--- src/rtl/multicycle_controller_pkg.sv ---
// Shared types and encodings for the RV32I multi-cycle control FSM.
// Opcode classification lives here so the FSM only ever reasons about classes.
package rv32_ctrl_pkg;

  typedef enum logic [2:0] {
    FETCH,
    DECODE,
    EXECUTE,
    MEMORY,
    WRITEBACK,
    TRAP
  } state_t;

  typedef enum logic [3:0] {
    CLS_R,
    CLS_I,
    CLS_LOAD,
    CLS_STORE,
    CLS_BRANCH,
    CLS_JAL,
    CLS_JALR,
    CLS_LUI,
    CLS_AUIPC,
    CLS_ILLEGAL
  } opclass_t;

  localparam logic [6:0] OPC_OP     = 7'b0110011;
  localparam logic [6:0] OPC_OPIMM  = 7'b0010011;
  localparam logic [6:0] OPC_LOAD   = 7'b0000011;
  localparam logic [6:0] OPC_STORE  = 7'b0100011;
  localparam logic [6:0] OPC_BRANCH = 7'b1100011;
  localparam logic [6:0] OPC_JAL    = 7'b1101111;
  localparam logic [6:0] OPC_JALR   = 7'b1100111;
  localparam logic [6:0] OPC_LUI    = 7'b0110111;
  localparam logic [6:0] OPC_AUIPC  = 7'b0010111;

  localparam logic [1:0] MTR_IMM = 2'd0;
  localparam logic [1:0] MTR_ALU = 2'd1;
  localparam logic [1:0] MTR_PC4 = 2'd2;
  localparam logic [1:0] MTR_MEM = 2'd3;

  localparam logic [1:0] TRAP_NONE    = 2'd0;
  localparam logic [1:0] TRAP_ILLEGAL = 2'd1;
  localparam logic [1:0] TRAP_IMEM    = 2'd2;
  localparam logic [1:0] TRAP_DMEM    = 2'd3;

  function automatic opclass_t classify(input logic [6:0] opc);
    opclass_t cls;
    case (opc)
      OPC_OP:     cls = CLS_R;
      OPC_OPIMM:  cls = CLS_I;
      OPC_LOAD:   cls = CLS_LOAD;
      OPC_STORE:  cls = CLS_STORE;
      OPC_BRANCH: cls = CLS_BRANCH;
      OPC_JAL:    cls = CLS_JAL;
      OPC_JALR:   cls = CLS_JALR;
      OPC_LUI:    cls = CLS_LUI;
      OPC_AUIPC:  cls = CLS_AUIPC;
      default:    cls = CLS_ILLEGAL;
    endcase
    return cls;
  endfunction

endpackage

--- src/rtl/multicycle_controller_wait_timer.sv ---
// Stall counter shared by the FETCH and MEMORY handshakes.
// expired fires on the stall cycle that brings the count up to MAX_WAIT.
module wait_timer #(
  parameter int MAX_WAIT = 16
) (
  input  logic clk,
  input  logic reset,
  input  logic clear,
  input  logic tick,
  output logic expired
);

  localparam int CW = $clog2(MAX_WAIT + 1);

  logic [CW-1:0] cnt_q, cnt_d;

  always_comb begin
    cnt_d = cnt_q;
    if (clear) begin
      cnt_d = '0;
    end else if (tick) begin
      cnt_d = cnt_q + CW'(1);
    end
  end

  always_ff @(posedge clk) begin
    if (reset) begin
      cnt_q <= '0;
    end else begin
      cnt_q <= cnt_d;
    end
  end

  assign expired = tick && (cnt_q == CW'(MAX_WAIT - 1));

endmodule

--- src/rtl/multicycle_controller.sv ---
// Multi-cycle FETCH/DECODE/EXECUTE/MEMORY/WRITEBACK sequencer for the RV32I datapath,
// with memory wait states, sticky traps and a retired-instruction counter.
module multicycle_controller
  import rv32_ctrl_pkg::*;
#(
  parameter int MAX_WAIT = 16,
  parameter int CNT_W    = 32
) (
  input  logic             clk,
  input  logic             reset,
  input  logic [6:0]       opcode,
  input  logic             branch_cond,
  input  logic             imem_ready,
  input  logic             dmem_ready,
  output logic             pc_write,
  output logic             ir_write,
  output logic             reg_write,
  output logic             mem_read,
  output logic             mem_write,
  output logic [1:0]       alu_src,
  output logic [1:0]       mem_to_reg,
  output logic             pc_src,
  output logic             trap,
  output logic [1:0]       trap_cause,
  output logic [CNT_W-1:0] instret
);

  state_t           state_q, state_d;
  logic [1:0]       cause_q, cause_d;
  logic [CNT_W-1:0] instret_q;
  opclass_t         cls;
  logic [1:0]       exec_src;
  logic             tick, clear, expired;

  assign cls   = classify(opcode);
  assign tick  = ((state_q == FETCH) && !imem_ready) || ((state_q == MEMORY) && !dmem_ready);
  assign clear = (state_d != state_q);

  wait_timer #(.MAX_WAIT(MAX_WAIT)) u_wait_timer (
    .clk     (clk),
    .reset   (reset),
    .clear   (clear),
    .tick    (tick),
    .expired (expired)
  );

  always_comb begin
    case (cls)
      CLS_I, CLS_LOAD, CLS_STORE, CLS_JALR: exec_src = 2'b10;
      CLS_BRANCH, CLS_JAL, CLS_AUIPC:       exec_src = 2'b11;
      default:                              exec_src = 2'b00;
    endcase
  end

  // Strobes are forced low while reset is high, whatever state is still registered.
  always_comb begin
    state_d    = state_q;
    cause_d    = cause_q;
    pc_write   = 1'b0;
    ir_write   = 1'b0;
    reg_write  = 1'b0;
    mem_read   = 1'b0;
    mem_write  = 1'b0;
    alu_src    = 2'b00;
    mem_to_reg = MTR_IMM;
    pc_src     = 1'b0;
    trap       = 1'b0;
    trap_cause = TRAP_NONE;
    if (!reset) begin
      case (state_q)
        FETCH: begin
          if (imem_ready) begin
            ir_write = 1'b1;
            state_d  = DECODE;
          end else if (expired) begin
            state_d = TRAP;
            cause_d = TRAP_IMEM;
          end
        end
        DECODE: begin
          if (cls == CLS_ILLEGAL) begin
            state_d = TRAP;
            cause_d = TRAP_ILLEGAL;
          end else begin
            state_d = EXECUTE;
          end
        end
        EXECUTE: begin
          alu_src = exec_src;
          case (cls)
            CLS_BRANCH: begin
              pc_write = 1'b1;
              pc_src   = branch_cond;
              state_d  = FETCH;
            end
            CLS_LOAD, CLS_STORE: state_d = MEMORY;
            default:             state_d = WRITEBACK;
          endcase
        end
        MEMORY: begin
          alu_src   = 2'b10;
          mem_read  = (cls == CLS_LOAD);
          mem_write = (cls == CLS_STORE);
          if (dmem_ready) begin
            if (cls == CLS_STORE) begin
              pc_write = 1'b1;
              state_d  = FETCH;
            end else begin
              state_d = WRITEBACK;
            end
          end else if (expired) begin
            state_d = TRAP;
            cause_d = TRAP_DMEM;
          end
        end
        WRITEBACK: begin
          reg_write = 1'b1;
          pc_write  = 1'b1;
          alu_src   = exec_src;
          pc_src    = (cls == CLS_JAL) || (cls == CLS_JALR);
          case (cls)
            CLS_LUI:            mem_to_reg = MTR_IMM;
            CLS_JAL, CLS_JALR:  mem_to_reg = MTR_PC4;
            CLS_LOAD:           mem_to_reg = MTR_MEM;
            default:            mem_to_reg = MTR_ALU;
          endcase
          state_d = FETCH;
        end
        TRAP: begin
          trap       = 1'b1;
          trap_cause = cause_q;
        end
        default: state_d = FETCH;
      endcase
    end
  end

  always_ff @(posedge clk) begin
    if (reset) begin
      state_q   <= FETCH;
      cause_q   <= TRAP_NONE;
      instret_q <= '0;
    end else begin
      state_q <= state_d;
      cause_q <= cause_d;
      if (pc_write) begin
        instret_q <= instret_q + CNT_W'(1);
      end
    end
  end

  assign instret = instret_q;

endmodule

--- config.mk ---
export PLATFORM = asap7
export DESIGN_NAME = multicycle_controller
export DESIGN_NICKNAME = d
export VERILOG_FILES = /design/src/rtl/multicycle_controller_pkg.sv /design/src/rtl/multicycle_controller_wait_timer.sv /design/src/rtl/multicycle_controller.sv
export SDC_FILE = /design/constraint.sdc
export NUM_CORES = 1
export LEC_CHECK = 0
export ABC_CLOCK_PERIOD_IN_PS = 1720
export BUFFER_PORTS_ARGS = -buffer_cell BUFx2_ASAP7_75t_R
export CELL_PAD_IN_SITES_DETAIL_PLACEMENT = 0
export CELL_PAD_IN_SITES_GLOBAL_PLACEMENT = 1
export CORE_MARGIN = 1.5
export CORE_UTILIZATION = 47
export CORNER = WC
export CTS_CLUSTER_DIAMETER = 30
export DETAILED_ROUTE_END_ITERATION = 7
export MAX_ROUTING_LAYER = M5
export PLACE_DENSITY_LB_ADDON = 0.1
export SLEW_MARGIN = 10
export SYNTH_ARGS = -nofsm -noshare
export SYNTH_HDL_FRONTEND = slang
export SYNTH_HIERARCHICAL = 1
export SYNTH_MINIMUM_KEEP_SIZE = 0
export SYNTH_SLANG_ARGS = --single-unit
--- constraint.sdc ---
# times in ps, capacitances in fF
create_clock -name clk -period 1720 [get_ports clk]
set_input_delay 86 -clock clk [delete_from_list [all_inputs] [get_ports clk]]
set_output_delay 86 -clock clk [all_outputs]
set_load 2 [all_outputs]
==> out/metrics.yaml, run 1 <==
synth_commonest_cells: "INVx1 (54), DFFHQNx1 (42), OR4x1 (21)"
combPwrFrac_pct: 11.5
yosys.area.top_type_share_pct: 30.6
drc: 0
grt_usage_pct: 8.86
critPathRequiredTime_ps: 1634
cpMostUsedCell: "AO21x1"
finClkSkew_ps: 8.71
cts_resized: 0
area_growth_pct: 14.6
row_count: 33
via_count: 3175
end_kind: "primary output"
dieHeight_um: 12.2
clkPwrFrac_pct: 37.5
hold_depth: 2
period_needed_ps: 802
p_sw_share_pct: 24.4
fillers: 497
cts_tree: "built"
drtPass1Iterations: 3
drt-initial-drc-count: 115
die_w_um: 12.2
pre_cts_slack_ps: 995
cts-buffers-inserted: 5
start_util_pct: 49.0
whs_ps: 36.3
min_period_over_period_pct: 46.6
peakVddDrop_uv: 307
ys_ff_latch: 42
final-setup-viol-count: 0
grt_max_degree: 29
clock_latency_ps: 83
cts_sinks: 42
slew_viol_final: 0
diodes: 0
max_freq_mhz: 1250
internal-power_mw: 0.0345
rsz0062_at_grt: "no"
gp_congestion: 0.560
syn-num-nets: 351
seq_area_frac_synth_pct: 30.6
async_reset_ff_share_pct: 0
routed_wl_um: 837
htreeDepth: 2
leakagePower_nw: 603
wl_per_cell_um: 1.85
ys_types: 36
cts_root_buffer: "BUFx2"
status: "completed"
slowest_delay_ps: 151
die-area_um2: 150
drive_gt1_share_pct: 30.8
io-pin-count: 57
grt_overflow_total: 0
nNetsFinal: 397
crit_slowest_cell: "DFFHQNx1"
worst_setup_path_start_kind: "flop"
synthesis.area_um2: 40.1
crit_chain: "INVx1 > OR5x1 > AO21x1 > AO21x1 > INVx2 > BUFx2"
synth.area.top_cells: "DFFHQNx1 (31%), INVx1 (5.9%), OR4x1 (5.3%), OR5x1 (4.7%), AO21x1 (4.4%)"
grt_pass1_vias: 3012
ys.flop_type: "DFFHQNx1"
slew_headroom_pct: 32.7
synth_most_common_cell: "INVx1"
worst-path-max-fanout: 17
hp-class: "input pin to flop"
synth_area_leader_cell: "DFFHQNx1"
setup_tns_ps: 0
clockBufferDepth: 2
p_switching_mw: 0.0113
clk_pin_slew_worst_paths_ps: 63
seq_power_share_pct: 51.0
synth_warnings: 33
rr_worst_depth: 16
hold_viol: 0
multiInputGateArea_um2: 23.9
regArea_um2: 12.2
cts_hold_buf: 0
worst_slew_pin_slew_ps: 215
syn_avg_cell_area_um2: 0.118
synthCells: 339
grt_pass1_wl_um: 1370
core_area_um2: 81.8
viasPerCell: 7.02
postCtsSetupRepairBufs: 0
antenna_left: 0
worstPathArrival_ps: 716
criticalPathCategory: "flop to primary output"
dpl.hpwl_um: 633
io_buffer_count: 56
cap_violations: 0
setup_slack_ps: 918
power_density_nw_per_um2: 1010
-- logic make-up after synthesis --
| group | share of synthesized area (%) |
|---|---|
| AO/OA/AOI/OAI | 22.3 |
| XOR/XNOR | 3.64 |
| buffers and inverters | 9.93 |
| flip-flops | 30.6 |
| AND/OR/NAND/NOR | 33.6 |
-- power groups by stage --
stage	registers (mW)	logic, mW	clock network (mW)
CTS	0.0237	0.00532	0.0175
detailed placement	0.0246	0.00531	0
finish	0.0237	0.00532	0.0174
global route	0.0237	0.00558	0.0182
floorplan	0.0244	0.00458	0
global placement	0.0246	0.00530	0
-- layer usage --
metal	wire length [um]	up-vias	track usage, %	part of all wire [%]
M7	0	-	-	0
M6	0	0	-	0
M5	33	0	1.92	3.9
M4	55	32	1.78	6.6
M3	412	143	14.2	49
M2	335	1709	15.0	40
M1	-	1291	-	-
-- worst max-delay path: cells and delay by family (launching register included) --
family | cells | cell delay [ps]
buffers and inverters | 3 | 215
AOI/OAI and AO/OA | 2 | 169
DFF | 1 | 151
and+or+nand+nor | 1 | 91
-- through the flow --
step	instances	cell area, um2	total power, mW	util [%]
3_3_place_gp	444	44.8	0.0299	54.8
5_1_grt	452	45.9	0.0475	56.1
4_1_cts	452	45.9	0.0465	56.1
2_1_floorplan	339	40.1	0.0289	-
3_5_place_dp	444	44.8	0.0299	54.8
6_report	452	45.9	0.0464	56.1
-- cell usage in the layout (no fill, tap or decap), types with 2 or more instances in the layout --
cell and instances:
DFFHQNx1 42, AND2x2 13, OA211x2 5, AO32x1 2, BUFx2 63, OR3x1 19, NAND2x1 10, XNOR2x2 8
OR4x1 21, OR2x2 6, AND3x1 17, AO31x2 2, AND5x1 4, NOR3x1 4, AOI21x1 11, NOR2x1 15
OAI22x1 2, AND4x1 8, AOI211x1 5, INVx2 3, OAI21x1 13, OA21x2 10, AO21x1 20, OR5x1 16
INVx1 54
-- cell type report --
| cell class | count | area share [%] |
|---|---|---|
| well taps | 66 | 4.19 |
| multi-input cells | 221 | 52.0 |
| repair buffers | 58 | 9.21 |
| flip-flops and latches | 42 | 26.7 |
| clock buffers | 8 | 2.45 |
| inverters | 57 | 5.53 |
-- sequential cells by signal, indices dropped and copies added (netlist names) --
register and flops:
instret 32, state_q 3, u_wait_timer/cnt_q 5, cause_q 2
-- path summary, 6_finish.rpt --
kind	start	to	slack, ps
worst min register to register	cause_q[0]$_SDFFE_PP0P_	cause_q[0]$_SDFFE_PP0P_	89
worst max register to register	state_q[0]$_SDFF_PP0_	u_wait_timer/cnt_q[0]$_SDFFE_PP0P_	986
worst max-delay path	state_q[2]$_SDFF_PP0_	pc_write	918
worst min-delay path	reset	cause_q[1]$_SDFFE_PP0P_	36
No activity file was read; power rests on OpenSTA's default activity.
==> inputs of run 2 (changes only) <==
--- a/config.mk
+++ b/config.mk
@@ -5,12 +5,12 @@
 export SDC_FILE = /design/constraint.sdc
 export NUM_CORES = 1
 export LEC_CHECK = 0
-export ABC_CLOCK_PERIOD_IN_PS = 1720
+export ABC_CLOCK_PERIOD_IN_PS = 840
 export BUFFER_PORTS_ARGS = -buffer_cell BUFx2_ASAP7_75t_R
 export CELL_PAD_IN_SITES_DETAIL_PLACEMENT = 0
 export CELL_PAD_IN_SITES_GLOBAL_PLACEMENT = 1
 export CORE_MARGIN = 1.5
-export CORE_UTILIZATION = 47
+export CORE_UTILIZATION = 44
 export CORNER = WC
 export CTS_CLUSTER_DIAMETER = 30
 export DETAILED_ROUTE_END_ITERATION = 7
==> constraint.sdc (replaced) <==
# times in ps, capacitances in fF
create_clock -name clk -period 840 [get_ports clk]
set_input_delay 42 -clock clk [delete_from_list [all_inputs] [get_ports clk]]
set_output_delay 42 -clock clk [all_outputs]
set_load 2 [all_outputs]
==> out/metrics.yaml, run 2 (same netlist as run 1, synthesis figures left out) <==
slew_viol_final: 0  # unchanged
drc: 0  # unchanged
final_cell_mix: "BUFx2 (68), INVx1 (54), DFFHQNx1 (42)"
hold_viol: 0  # unchanged
power_density_nw_per_um2: 1780  # +76%
postCtsSetupRepairBufs: 0  # unchanged
largest_reg_flops: 32  # unchanged
diodes: 0  # unchanged
htreeDepth: 2  # unchanged
cts-buffers-inserted: 5  # unchanged
grt_pass1_vias: 3076  # +2.1%
start_util_pct: 45.9  # -3.1 points
dieHeight_um: 12.5  # +2.5%
clock_latency_ps: 82  # about the same
clk_pin_slew_worst_paths_ps: 58  # -5 ps
cts_tree: "built"
pre_cts_slack_ps: 114  # -881 ps
worst_setup_path_start_kind: "flop"
final-setup-viol-count: 0  # unchanged
cts_sinks: 42  # unchanged
critPathRequiredTime_ps: 923  # -711 ps
setup_tns_ps: 0  # unchanged
dpl.hpwl_um: 666  # +5.3%
end_kind: "flop"
final_cell_count_no_fill: 457  # +1.1%
slew_headroom_pct: 43.2  # +11 points
rsz0062_at_grt: "no"
viasPerCell: 6.96  # -0.84%
area_growth_pct: 13.9
crit_family: "simple AND/OR/NAND/NOR gates"
drive_gt1_share_pct: 31.4  # +0.53 points
slowest_delay_ps: 138  # -12 ps
crit_buf_inv: 2  # -1
nNetsFinal: 400  # +0.76%
die_w_um: 12.5  # +2.5%
worstPathArrival_ps: 820  # +104 ps
setup_slack_ps: 103  # -815 ps
period_needed_ps: 737
whs_ps: 14.1  # -22.2 ps
cts_root_buffer: "BUFx2"
finalPower_mw: 0.0811  # +75%
clockBufferDepth: 2  # unchanged
cpMostUsedCell: "OA21x2"
criticalPathCategory: "flop to flop"
cap_violations: 0  # unchanged
status: "completed"
grt_usage_pct: 8.65  # -0.21 points
row_count: 34  # +3.0%
core_area_um2: 87.2  # +6.7%
dr_wl_m3_um: 436  # +5.8%
drt-initial-drc-count: 92  # -20%
io-pin-count: 57  # unchanged
grt_max_degree: 24  # -17%
grt_overflow_total: 0  # unchanged
crit_slowest_cell: "DFFHQNx1"
via_count: 3183  # +0.25%
worst-path-max-fanout: 13  # -4
min_period_over_period_pct: 87.8
wl_per_cell_um: 1.89  # +2.0%
antenna_left: 0  # unchanged
dr_wl_m4_um: 52  # -5.5%
routedLengthm2_um: 339  # +1.2%
peakVddDrop_uv: 749  # +140%
final_common_cell: "BUFx2"
grt_pass1_wl_um: 1440  # +5.0%
dp.cells: 448  # +0.90%
drtPass1Iterations: 4  # +1
io_buffer_count: 56  # unchanged
hp-class: "input pin to flop"
die-area_um2: 157  # +5.1%
worst_slew_pin_slew_ps: 182  # -33.7 ps
finClkSkew_ps: 8.19  # -0.518 ps
max_freq_mhz: 1360
leakagePower_nw: 593  # -1.6%
gp_congestion: 0.561  # +0.18%
crit_chain: "OR3x1 > OAI21x1 > AND2x2 > INVx2 > OR5x2 > OR2x2 > INVx2 > NOR2x1 > OA21x2 > OAI22x1 > AOI22x1 > NAND2x1 > OA31x2 > NOR2x1 > OA21x2 > OA21x2"
routed_wl_um: 863  # +3.1%
[run 2: cell types whose count changed in the layout (fill, tap and decap cells not counted), sizes merged]
cell  before  now
INV       57   58
BUF       66   68
[run 2: layer usage]
metal	track usage, %	part of all wire [%]
M2	14.4	39
M3	14.1	51
M6	-	0
M7	-	0
M4	1.51	6.0
M5	2.10	3.9
[run 2: worst register-to-register path, stage delays in order (launching register included)]
cell and delay [ps]:
DFFHQNx1 138, OR3x1 75, OAI21x1 23, AND2x2 43
INVx2 20, OR5x2 85, OR2x2 44, INVx2 23
NOR2x1 22, OA21x2 40, OAI22x1 27, AOI22x1 27
NAND2x1 26, OA31x2 44, NOR2x1 30, OA21x2 45
OA21x2 26
[run 2: metrics by stage]
| stage | util (%) | area, um2 |
|---|---|---|
| after floorplan | - | 40.1 |
| after CTS | 52.3 | 45.7 |
| after global routing | 52.3 | 45.7 |
| after detailed placement | 51.6 | 45.0 |
| after global placement | 51.6 | 45.0 |
| final | 52.3 | 45.7 |
[run 2: worst paths after layout]
kind,slack [ps],start,end,cells after the start
worst max-delay path,103,state_q[1]$_SDFF_PP0_,u_wait_timer/cnt_q[0]$_SDFFE_PP0P_,16
worst min register to register,90,cause_q[0]$_SDFFE_PP0P_,cause_q[0]$_SDFFE_PP0P_,1
worst max register to register,103,state_q[1]$_SDFF_PP0_,u_wait_timer/cnt_q[0]$_SDFFE_PP0P_,16
worst min-delay path,14,reset,instret[4]$_SDFFE_PP0P_,3
[run 2: area by class of cell]
cell class	instances	area (um2)
Clock buffer	7	0.510
Clock inverter	1	0.0729
Fill cell	550	41.6
Inverter	57	2.54
Multi-Input combinational cell	221	23.9
Sequential cell	42	12.2
Tap cell	68	1.98
Timing Repair Buffer	61	4.45
[run 2: what timing repair did]
item | 4_1_cts | 5_1_grt
resized for setup | 0 | 0
endpoints found under the hold margin | 2 | 0
hold buffers | 1 | 0
[run 2: power by group]
group	switching (mW)	leakage, nW	internal (mW)
clock network	0.0151	7.66	0.00699
logic	0.00655	479	0.00390
registers	0.000874	106	0.0471
total	0.0225	593	0.0580
